$ cat config.mk
export PLATFORM = asap7
export DESIGN_NAME = active_list
export DESIGN_NICKNAME = d
export VERILOG_FILES = /design/src/rtl/mips_core_pkg.sv /design/src/rtl/active_list.sv
export SDC_FILE = /design/constraint.sdc
export NUM_CORES = 1
export LEC_CHECK = 0
export ABC_AREA = 1
export BUFFER_PORTS_ARGS = -buffer_cell BUFx2_ASAP7_75t_R
export CORE_MARGIN = 1
export CORE_UTILIZATION = 45
export CORNER = TC
export CTS_CLUSTER_SIZE = 10
export DETAILED_ROUTE_END_ITERATION = 8
export PLACE_DENSITY = 0.68
export SYNTH_ARGS = -nofsm -noshare
export SYNTH_HDL_FRONTEND = slang
export SYNTH_SLANG_ARGS = --single-unit
$ cat constraint.sdc
# times in ps, capacitances in fF
create_clock -name clk -period 400 [get_ports clk]
set_clock_uncertainty 20 [all_clocks]
set_input_delay 20 -clock clk [delete_from_list [all_inputs] [get_ports clk]]
set_output_delay 20 -clock clk [all_outputs]
set_load 1 [all_outputs]
$ cat src/rtl/mips_core_pkg.sv
// Shared core definitions: active-list sizing defaults and the entry record layout.
package mips_core_pkg;

  localparam int AL_DEPTH  = 32;
  localparam int AL_PHYS_W = 6;
  localparam int AL_LOG_W  = 5;

  // One in-flight instruction: bookkeeping bits plus the mapping it displaced.
  typedef struct packed {
    logic                 valid;
    logic                 done;
    logic                 uses_rw;
    logic [AL_LOG_W-1:0]  logical;
    logic [AL_PHYS_W-1:0] physical;
  } active_list_entry_t;

endpackage

$ cat src/rtl/active_list.sv
// Active list: in-order circular buffer of renamed instructions. Entries are
// allocated at the tail, marked done out of order, and retired in order at the
// head, returning the displaced physical register to the free list.
module active_list
  import mips_core_pkg::*;
#(
  parameter int DEPTH  = AL_DEPTH,
  parameter int PHYS_W = AL_PHYS_W,
  parameter int LOG_W  = AL_LOG_W
) (
  input  logic                     clk,
  input  logic                     rst_n,
  input  logic                     alloc_valid,
  output logic                     alloc_ready,
  input  logic                     alloc_uses_rw,
  input  logic [LOG_W-1:0]         alloc_prev_logical,
  input  logic [PHYS_W-1:0]        alloc_prev_physical,
  output logic [$clog2(DEPTH)-1:0] alloc_tag,
  input  logic                     done_valid,
  input  logic [$clog2(DEPTH)-1:0] done_tag,
  output logic                     commit_valid,
  output logic [LOG_W-1:0]         commit_logical,
  output logic                     free_valid,
  output logic [PHYS_W-1:0]        free_physical,
  input  logic                     flush,
  output logic [$clog2(DEPTH):0]   count
);

  localparam int AW = $clog2(DEPTH);
  localparam logic [AW:0] PTR_ONE = {{AW{1'b0}}, 1'b1};

  // Pointers carry one extra wrap bit so full and empty are distinguishable.
  logic [AW:0]        head_q, head_d;
  logic [AW:0]        tail_q, tail_d;
  active_list_entry_t entries_q [DEPTH];
  active_list_entry_t entries_d [DEPTH];

  logic [AW-1:0]      head_idx_s;
  logic [AW-1:0]      tail_idx_s;
  logic               full_s;
  logic               alloc_fire_s;
  active_list_entry_t head_entry_s;

  assign head_idx_s   = head_q[AW-1:0];
  assign tail_idx_s   = tail_q[AW-1:0];
  assign full_s       = (head_q[AW] != tail_q[AW]) && (head_idx_s == tail_idx_s);
  assign head_entry_s = entries_q[head_idx_s];

  assign count        = tail_q - head_q;
  assign alloc_ready  = !full_s && !flush;
  assign alloc_fire_s = alloc_valid && alloc_ready;
  assign alloc_tag    = tail_idx_s;

  // Retirement and free-list return decisions for the current head entry.
  always_comb begin
    commit_valid   = 1'b0;
    free_valid     = 1'b0;
    commit_logical = '0;
    free_physical  = '0;
    if (head_entry_s.valid && head_entry_s.done && !flush) begin
      commit_valid   = 1'b1;
      commit_logical = head_entry_s.logical;
      if (head_entry_s.uses_rw) begin
        free_valid    = 1'b1;
        free_physical = head_entry_s.physical;
      end else begin
        free_valid    = 1'b0;
        free_physical = '0;
      end
    end else begin
      commit_valid   = 1'b0;
      commit_logical = '0;
    end
  end

  // Next-state for pointers and entries; flush overrides every other update.
  always_comb begin
    entries_d = entries_q;
    head_d    = head_q;
    tail_d    = tail_q;
    if (flush) begin
      for (int i = 0; i < DEPTH; i++) begin
        entries_d[i].valid = 1'b0;
        entries_d[i].done  = 1'b0;
      end
      head_d = '0;
      tail_d = '0;
    end else begin
      // A completion for an entry that is not in flight is stale and dropped.
      if (done_valid && entries_q[done_tag].valid) begin
        entries_d[done_tag].done = 1'b1;
      end else begin
        entries_d[done_tag].done = entries_q[done_tag].done;
      end
      // The tail slot is never valid when an allocation fires, so no done
      // update above can collide with this write.
      if (alloc_fire_s) begin
        entries_d[tail_idx_s].valid    = 1'b1;
        entries_d[tail_idx_s].done     = 1'b0;
        entries_d[tail_idx_s].uses_rw  = alloc_uses_rw;
        entries_d[tail_idx_s].logical  = alloc_prev_logical;
        entries_d[tail_idx_s].physical = alloc_prev_physical;
        tail_d = tail_q + PTR_ONE;
      end else begin
        tail_d = tail_q;
      end
      if (commit_valid) begin
        entries_d[head_idx_s].valid = 1'b0;
        entries_d[head_idx_s].done  = 1'b0;
        head_d = head_q + PTR_ONE;
      end else begin
        head_d = head_q;
      end
    end
  end

  // State registers with synchronous active-low reset.
  always_ff @(posedge clk) begin
    if (!rst_n) begin
      head_q <= '0;
      tail_q <= '0;
      for (int i = 0; i < DEPTH; i++) begin
        entries_q[i] <= '0;
      end
    end else begin
      head_q    <= head_d;
      tail_q    <= tail_d;
      entries_q <= entries_d;
    end
  end

endmodule

==> key figures, run 1 <==
Drt
  – DR WL M4: 777 um
  – Uppermost layer routed: M5
  – First-pass iteration count of the detailed router: 4
  – M2 WL: 3.21 mm
  – DR iter-0 viols: 427
  – Drt via density: 8.46
  – Routed length on M3: 4.20 mm
  – Routed length per instance: 2.94 um
  – DRC viols: 0
  – WL final: 8.33 mm
  – Antenna-violating nets left: 0
  – Via count: 24000

STA
  – RSZ-0062 raised after global routing: yes
  – Slew HR: -15.3%
  – PnR worst setup slack: -95.3 ps
  – Worst slew pin tran: 369 ps
  – Final hold vios: 0
  – Final setup viols: 454
  – Slew Viols, Final: 41
  – Hold Slack: 5.12 ps
  – Post-layout min period: 495 ps
  – FMAX: 2.02 GHz
  – Setup TNS Final: -6448 ps
  – Final period util: 124%

Clocking
  – Clock buffer depth: 3
  – Clock Sinks: 460
  – CTS clk-pin slew, worst paths: 13 ps
  – H-tree Lvls: 2
  – Clk Tree Root Cell: BUFx8
  – CTS tree: done
  – Total CTS buffers: 51
  – Worst skew pair latency: 104 ps

Setup path
  – WS Path Type: reg -> out
  – CP endpoint kind: output pin
  – Slack of the worst reg-to-reg path: -30 ps
  – Worst-path fanout max: 14
  – Critical Path Source Type: flop
  – Worst EP required: 360 ps
  – Worst EP arrival: 455 ps

Die
  – Starting Density: 45.3%
  – I/O pin count: 47
  – Die W: 29.4 um
  – Core outline area: 747 um^2
  – Die Footprint: 865 um^2
  – Die height: 29.4 um
  – Cell row count: 101

Synthesis
  – Synth top area cells: DFFHQNx1, OA21x2, AOI21x1
  – Syn Nets: 2433
  – Seq/Total Area, Yosys: 39.7%
  – Yosys top cell area share: 39.7%
  – Average instance area after synthesis: 0.140 um^2
  – Gate Count Post-Synth: 2409
  – Yosys cell types: 34
  – Post-synth top area cell: DFFHQNx1
  – Post-Syn Area: 338 um^2
  – Synth Register Bits: 460
  – Warnings, synthesis: 1

Final layout
  – Most frequent cells in the layout: OA21x2, DFFHQNx1, AOI21x1, OAI22x1, NOR2x1
  – Layout Cells excl Fill: 2836
  – Design area: 386 um^2
  – ANT cells: 0
  – Layout cell share with drive strength beyond 1: 39.6%
  – Most common cell after layout, fill and taps aside: OA21x2
  – Area growth, synth to finish: 14.1%
  – Nets: 2597
  – Final core area utilization: 51.7%
  – Fill cells: 3515

Place
  – Port Buffers: 46
  – Inst Count DP: 2674
  – RePlAce Congestion: 0.584
  – Final HPWL DP: 5.56 mm
  – Post-DP Area: 355 um^2
  – Pre-CTS setup slack: -0.872 ps

Job
  – Maxcap violations: 0

GRT
  – GRT Util Overall: 11.4%
  – First-pass GRT wire length: 12.4 mm
  – Pin count of the biggest net entering global routing: 99
  – GR Overflow Total: 0
  – Vias in the first global route: 21400

Status
  – Status: finished with violations
  – Failing checks: max-slew violations, negative setup slack

Power
  – Peak supply drop: 5.18 mV
  – Leak: 427 nW
  – P per Cell Area: 7660 mW/mm^2
  – Total Power: 2.96 mW

Worst hold path
  – Hold WC Path Type: in -> reg
## metal layers
metal	vias to the layer above	global-route usage (%)
M7	-	0
M6	0	0
M5	0	1.74
M4	145	1.94
M3	1343	23.8
M2	13700	27.5
M1	8785	-
## report_power, final
part | total, mW | internal (mW) | switching, mW
logic | 0.125 | 0.0337 | 0.0914
clock network | 1.45 | 0.876 | 0.570
registers | 1.38 | 1.38 | 0.00326
total | 2.96 | 2.29 | 0.665
## sequential cells by signal (all words and copies together), names as in the netlist
register	count
entries_q	448
tail_q	6
head_q	6
## cells in the mapped netlist (all sizes together)
library cell and instances:
NOR3 4, XOR2 6, INV 69, OR2 20, OR3 41, OR4 22
AO221 1, AOI221 1, AND4 2, OA22 4, NAND3 4, NOR2 130
OA21 483, BUF 238, XNOR2 6, NAND2 125, OAI22 192, AND2 37
DFFHQN 460, OAI21 107, FA 2, AO21 6, AND3 29, AOI21 420
## final cells by class
type | count | area, um^2 | area share [%]
well taps | 253 | 7.38 | 1.91
flip-flops and latches | 460 | 134 | 34.8
clock inverters | 2 | 0.991 | 0.257
multi-input cells | 1643 | 184 | 47.7
inverters | 69 | 3.30 | 0.854
repair buffers | 348 | 39.5 | 10.2
clock buffers | 61 | 16.6 | 4.30
## worst paths after layout
kind             startpoint                to  cells past startpoint
max               head_q[1]  free_physical[2]                     11
min             done_tag[3]    entries_q[180]                      7
max reg2reg       head_q[1]    entries_q[418]                     16
min reg2reg  entries_q[333]    entries_q[333]                      2
## worst max-delay path, cell delays in order (launching register included)
cell and delay [ps]:
DFFHQNx2 72, BUFx6f 25, NOR2x2 16, INVx4 19
BUFx6f 28, BUFx6f 35, OAI22x1 17, OA21x2 26
OR4x1 43, NOR2x1 16, NOR2x1 16, BUFx2 23
## what timing repair did
action	4_1_cts	5_1_grt
cloned	7	3
setup buffers	26	2
setup endpoints to repair	22	470
hold endpoints to repair	459	0
pin swaps	120	11
hold buffers	65	0
gates resized for setup	108	6
## cells by family after synthesis
| kind of cell | Yosys count | share of synthesized area [%] |
|---|---|---|
| AO/OA/AOI/OAI | 1214 | 41.5 |
| XOR/XNOR | 12 | 0.582 |
| adder cells (fa/ha/maj) | 2 | 0.121 |
| buffers and inverters | 307 | 6.34 |
| flip-flops | 460 | 39.7 |
| AND/OR/NAND/NOR | 414 | 11.8 |
(Power assumes the default switching activity.)
==> inputs of run 2 (changes only) <==
Settings changed: SETUP_SLACK_MARGIN set to 5.0.
==> key figures, run 2 (synthesis results as in run 1) <==
Drt
  – Antenna-violating nets left: 0 (unchanged)
  – First-pass iteration count of the detailed router: 4 (unchanged)
  – Drt via density: 8.56 (+1.2%)
  – Routed length per instance: 3.08 um (+4.7%)
  – M2 WL: 3.43 mm (+7.1%)
  – DRC viols: 0 (unchanged)
  – WL final: 8.98 mm (+7.8%)
  – DR WL M4: 981 um (+26%)
  – Routed length on M3: 4.41 mm (+5.2%)
  – Via count: 25000 (+4.2%)
  – DR iter-0 viols: 388 (-9.1%)

Status
  – Failing checks: max-slew violations, negative setup slack
  – Status: finished with violations

Final layout
  – Design area: 397 um^2 (+2.9%)
  – Largest Register: entries_q
  – Max reg flops: 448 (unchanged)
  – Largest regs: entries_q x448, head_q x6, tail_q x6
  – Nets: 2681 (+3.2%)
  – Final core area utilization: 53.2% (+1.5 points)
  – Layout cell share with drive strength beyond 1: 42.0% (+2.4 points)
  – Area growth, synth to finish: 17.4%
  – Multi-input logic area: 185 um^2 (+0.54%)
  – ANT cells: 0 (unchanged)
  – Fill cells: 3493 (-0.63%)
  – Layout Cells excl Fill: 2920 (+3.0%)
  – Most common cell after layout, fill and taps aside: OA21x2
  – FF+latch area: 134 um^2 (unchanged)
  – Most frequent cells in the layout: OA21x2, DFFHQNx1, AOI21x1, OAI22x1, BUFx2

Place
  – RePlAce Congestion: 0.584 (unchanged)
  – Pre-CTS setup slack: -0.872 ps (unchanged)
  – Final HPWL DP: 5.56 mm (unchanged)
  – Post-DP Area: 355 um^2 (unchanged)
  – Inst Count DP: 2674 (unchanged)
  – Port Buffers: 46 (unchanged)

Power
  – Peak supply drop: 5.57 mV (+7.4%)
  – Sw power: 671 uW (+0.91%)
  – Sequential Power Share: 46.7% (about the same)
  – Internal Power: 2.29 mW (about the same)
  – Total Power: 2.96 mW (+0.23%)
  – Leak: 455 nW (+6.7%)
  – P per Cell Area: 7460 mW/mm^2 (-2.6%)
  – Combinational power share: 4.3% (about the same)
  – Clk network pwr share: 49.0% (about the same)
  – Switching share of power: 22.7% (+0.15 points)

GRT
  – GR Overflow Total: 0 (unchanged)
  – GRT Util Overall: 11.5% (+0.16 points)
  – Pin count of the biggest net entering global routing: 99 (unchanged)
  – Vias in the first global route: 21400 (+0.14%)
  – First-pass GRT wire length: 12.5 mm (+1.1%)

STA
  – Final period util: 123% (-0.79 points)
  – Final hold vios: 0 (unchanged)
  – Hold Slack: 3.63 ps (-1.49 ps)
  – Final setup viols: 472 (+4.0%)
  – Post-layout min period: 492 ps (-3.15 ps)
  – Worst slew pin tran: 384 ps (+15.5 ps)
  – FMAX: 2.03 GHz (+0.64%)
  – Slew HR: -20.1% (-4.8 points)
  – RSZ-0062 raised after global routing: yes
  – PnR worst setup slack: -92.2 ps (+3.15 ps)
  – Setup TNS Final: -11292 ps (-4844 ps)
  – Slew Viols, Final: 45 (+9.8%)

Worst hold path
  – Hold WC Path Type: in -> reg

Setup path
  – Slack of the worst reg-to-reg path: -40 ps (-9 ps)
  – Slowest CP cell: DFFHQNx2
  – Worst-path fanout max: 15 (+1)
  – FF-to-FF End: entries_q[102]
  – Setup crit end: free_physical[2]
  – Worst-path cell chain: BUFx6f, NAND2x2, BUFx6f, BUFx12f, BUFx12f, OAI22x1, OA21x2, OR4x1, NOR2x1, NOR2x2, BUFx3
  – CP endpoint kind: output pin
  – Delay of the slowest critical-path stage: 73 ps (about the same)
  – Worst path bufs/invs: 5 (unchanged)
  – R2R depth: 15 (-1)
  – Delay-heaviest family, CP: buffers and inverters
  – Stages on worst setup path: 11 (unchanged)
  – WS Path Type: reg -> out
  – Critical Path Source Type: flop
  – Worst EP required: 360 ps (about the same)
  – Setup crit start: head_q[0]
  – Reg2reg start: head_q[1]
  – Worst EP arrival: 452 ps (-3 ps)

Clocking
  – H-tree Lvls: 2 (unchanged)
  – Clock Sinks: 460 (unchanged)
  – CTS tree: done
  – Clock buffer depth: 3 (unchanged)
  – Clk Tree Root Cell: BUFx8
  – Total CTS buffers: 51 (unchanged)
  – Worst skew pair latency: 104 ps (about the same)
  – CTS clk-pin slew, worst paths: 12 ps (about the same)

Die
  – Core outline area: 747 um^2 (unchanged)
  – I/O pin count: 47 (unchanged)
  – Starting Density: 45.3% (unchanged)
  – Die height: 29.4 um (unchanged)
  – Cell row count: 101 (unchanged)
  – Die Footprint: 865 um^2 (unchanged)
  – Die W: 29.4 um (unchanged)

Job
  – Maxcap violations: 0 (unchanged)
## run 2: cell types whose count changed in the layout (fill, tap and decap cells not counted), sizes merged
cell,delta
BUF,+84
## run 2: how the worst min path moves through the flow
| stage | from | endpoint | slack (ps) | cells past startpoint |
|---|---|---|---|---|
| finish | alloc_prev_physical[3] | entries_q[143] | 4 | 4 |
| floorplan | alloc_prev_physical[4] | entries_q[354] | 11 | 1 |
| global route | alloc_prev_physical[3] | entries_q[115] | 1 | 4 |
| global placement | entries_q[333] | entries_q[333] | 48 | 2 |
| CTS | done_tag[0] | entries_q[376] | 0.3 | 7 |
| detailed placement | entries_q[431] | entries_q[431] | 49 | 2 |
## run 2: timing repair
action	4_1_cts	5_1_grt
hold buffers	66	0
endpoints found under the setup margin	61	465
pin swaps	89	43
gates cloned	14	38
endpoints found under the hold margin	459	0
gates resized for setup	109	91
setup buffers	22	43
## run 2: worst register-to-register path: cells and delay by family, from the launching register on
kind	cells	stage delay [ps]
AO/OA/AOI/OAI	3	65
XOR/XNOR	1	21
AND/OR/NAND/NOR	4	80
buffers and inverters	7	169
flip-flops	1	65
## run 2: power groups by stage
stage	registers, mW	logic, mW	clock network, mW
final	1.38	0.128	1.45
after global routing	1.38	0.132	1.50
after CTS	1.38	0.125	1.45
after detailed placement	1.42	0.112	0
after global placement	1.42	0.111	0
after floorplan	1.42	0.0957	0
## run 2: layout make-up
type	instances	area share [%]
Multi-Input combinational cell	1643	46.6
Sequential cell	460	33.8
Timing Repair Buffer	432	12.5
Clock buffer	61	4.18
Tap cell	253	1.86
Inverter	69	0.834
Clock inverter	2	0.250
## run 2: per-layer routing
layer	GRT usage [%]	up-vias	part of all wire [%]
M4	1.71	155	11
M3	24.1	1635	49
M7	0	-	0
M6	0	0	0.033
M2	28.3	14300	38
M5	1.67	2	1.7
M1	-	8954	-
==> inputs of run 3 (changes only) <==
--- a/config.mk
+++ b/config.mk
@@ -11,5 +11,5 @@
 export CORE_UTILIZATION = 45
 export CORNER = TC
-export CTS_CLUSTER_SIZE = 10
+export CTS_CLUSTER_SIZE = 25
 export DETAILED_ROUTE_END_ITERATION = 8
 export PLACE_DENSITY = 0.68
==> constraint.sdc (replaced) <==
# times in ps, capacitances in fF
create_clock -name clk -period 400 [get_ports clk]
set_clock_uncertainty 20 [all_clocks]
set_input_delay 0 -clock clk [delete_from_list [all_inputs] [get_ports clk]]
set_output_delay 0 -clock clk [all_outputs]
set_load 1 [all_outputs]
==> key figures, run 3 (synthesis results as in run 1) <==
Setup path
  – Worst EP required: 380 ps (+20 ps)
  – R2R depth: 11 (-4)
  – CP endpoint kind: output pin
  – FF-to-FF End: entries_q[272]
  – Worst-path cell chain: BUFx6f, BUFx6f, BUFx12f, NAND2x1, AOI21x1, OAI21x1, NAND2x1, NOR2x1, AOI21x1, AND2x4, OAI21x1, BUFx6f, NOR2x2, BUFx3
  – Worst-path fanout max: 13 (-2)
  – Worst EP arrival: 448 ps (-5 ps)
  – Slack of the worst reg-to-reg path: -4 ps (+35 ps)
  – Slowest CP cell: DFFHQNx2
  – Reg2reg start: head_q[0]
  – Critical Path Source Type: flop
  – Most used cell, CP: BUFx6f
  – Delay of the slowest critical-path stage: 72 ps (about the same)
  – WS Path Type: reg -> out

Die
  – I/O pin count: 47 (unchanged)
  – Core outline area: 747 um^2 (unchanged)
  – Die Footprint: 865 um^2 (unchanged)
  – Die W: 29.4 um (unchanged)
  – Die height: 29.4 um (unchanged)
  – Cell row count: 101 (unchanged)
  – Starting Density: 45.3% (unchanged)

Place
  – Final HPWL DP: 5.70 mm (+2.4%)
  – RePlAce Congestion: 0.578 (-1.0%)
  – Pre-CTS setup slack: -1.10 ps (-0.231 ps)
  – Port Buffers: 46 (unchanged)

Final layout
  – Layout cell share with drive strength beyond 1: 39.5% (-2.5 points)
  – Area growth, synth to finish: 11.7%
  – Final core area utilization: 50.6% (-2.6 points)
  – ANT cells: 0 (unchanged)
  – Most frequent cells in the layout: OA21x2, DFFHQNx1, AOI21x1, OAI22x1, BUFx2
  – Max reg flops: 448 (unchanged)
  – Largest regs: entries_q x448, head_q x6, tail_q x6
  – Largest Register: entries_q
  – Nets: 2569 (-4.2%)
  – Most common cell after layout, fill and taps aside: OA21x2

Power
  – Leak: 413 nW (-9.4%)
  – P per Cell Area: 6570 mW/mm^2 (-12%)
  – Peak supply drop: 4.69 mV (-16%)

Status
  – Status: finished with violations
  – Failing checks: negative hold slack, negative setup slack

Drt
  – Drt via density: 8.43 (-1.5%)
  – Via count: 23700 (-5.0%)
  – Routed length per instance: 2.96 um (-3.7%)
  – DRC viols: 0 (unchanged)
  – WL final: 8.34 mm (-7.1%)
  – Antenna-violating nets left: 0 (unchanged)
  – First-pass iteration count of the detailed router: 4 (unchanged)
  – DR iter-0 viols: 403 (+3.9%)

Clocking
  – Worst skew pair latency: 100 ps (-5 ps)
  – CTS tree: done
  – Clk Tree Root Cell: BUFx8
  – Clock Sinks: 460 (unchanged)
  – Total CTS buffers: 25 (-51%)
  – CTS clk-pin slew, worst paths: 18 ps (+6 ps)
  – H-tree Lvls: 1 (-1)
  – Clock buffer depth: 3 (unchanged)

GRT
  – First-pass GRT wire length: 12.3 mm (-1.8%)
  – GRT Util Overall: 11.3% (-0.22 points)
  – GR Overflow Total: 0 (unchanged)
  – Pin count of the biggest net entering global routing: 75 (-24%)
  – Vias in the first global route: 20800 (-2.6%)

Worst hold path
  – Hold Startpoint: done_tag[0]
  – Hold path cells: 7 (+3)
  – Hold Path End: entries_q[390]
  – Hold WC Path Type: in -> reg

STA
  – Final hold vios: 1 (+1)
  – Final setup viols: 26 (-94%)
  – FMAX: 2.14 GHz (+5.3%)
  – Final period util: 117% (-6.2 points)
  – RSZ-0062 raised after global routing: yes
  – Post-layout min period: 468 ps (-24.6 ps)
  – Worst slew pin tran: 223 ps (-161 ps)
  – Hold Slack: -2.09 ps (-5.72 ps)
  – Setup TNS Final: -877 ps (+10415 ps)
  – PnR worst setup slack: -67.5 ps (+24.6 ps)
  – Slew Viols, Final: 0 (-100%)
  – Slew HR: 30.3% (+50 points)

Job
  – Maxcap violations: 0 (unchanged)
-- run 3: per-stage QoR --
| step | cells | power [mW] | hold slack (ps) | instance area [um^2] |
|---|---|---|---|---|
| floorplan | 2409 | 1.51 | -9.16 | 338 |
| global placement | 2651 | 1.53 | 43.9 | 353 |
| detailed placement | 2651 | 1.53 | 47.0 | 353 |
| CTS | 2807 | 2.49 | 0.820 | 375 |
| global route | 2816 | 2.52 | 0.382 | 378 |
| finish | 2816 | 2.48 | -2.09 | 378 |
-- run 3: layout make-up --
cell class | count | area [um^2]
timing repair buffer | 347 | 38.8
clock buffer | 36 | 9.27
clock inverter | 9 | 1.05
tap | 253 | 7.38
sequential | 460 | 134
multi-input combinational | 1642 | 184
inverter | 69 | 3.28
fill | 3485 | 369
-- run 3: worst max-delay path by stage --
| stage | from | endpoint | depth (start not counted) |
|---|---|---|---|
| global route | head_q[0] | free_physical[4] | 14 |
| finish | head_q[0] | free_physical[4] | 14 |
| detailed placement | head_q[1] | free_physical[1] | 9 |
| floorplan | head_q[0] | entries_q[110] | 11 |
| global placement | head_q[1] | free_physical[1] | 9 |
| CTS | head_q[0] | free_physical[1] | 12 |
-- run 3: routing by layer --
layer	track usage, %	vias up	routed length [um]
M7	0	-	0
M6	0	0	0
M5	1.10	0	113
M4	1.57	90	777
M3	24.1	1310	4230
M2	27.9	13600	3220
M1	-	8739	-
-- run 3: critical path: cells and delay by family (launching register included) --
kind            cells  cell delay, ps
compound gates      4              57
flops               1              72
buf+inv             5             119
simple gates        5              88
-- run 3: timing repair --
action,CTS,global route
setup buffers,18,13
cloned,7,0
endpoints found under the hold margin,460,0
setup endpoints to repair,22,301
pin swaps,19,40
resized for setup,50,32
hold buffers,87,0
-- run 3: where the power goes --
part	internal [mW]	total (mW)	switching [mW]
logic	0.0341	0.127	0.0926
registers	1.36	1.37	0.00313
clock network	0.495	0.988	0.493
total	1.89	2.48	0.589
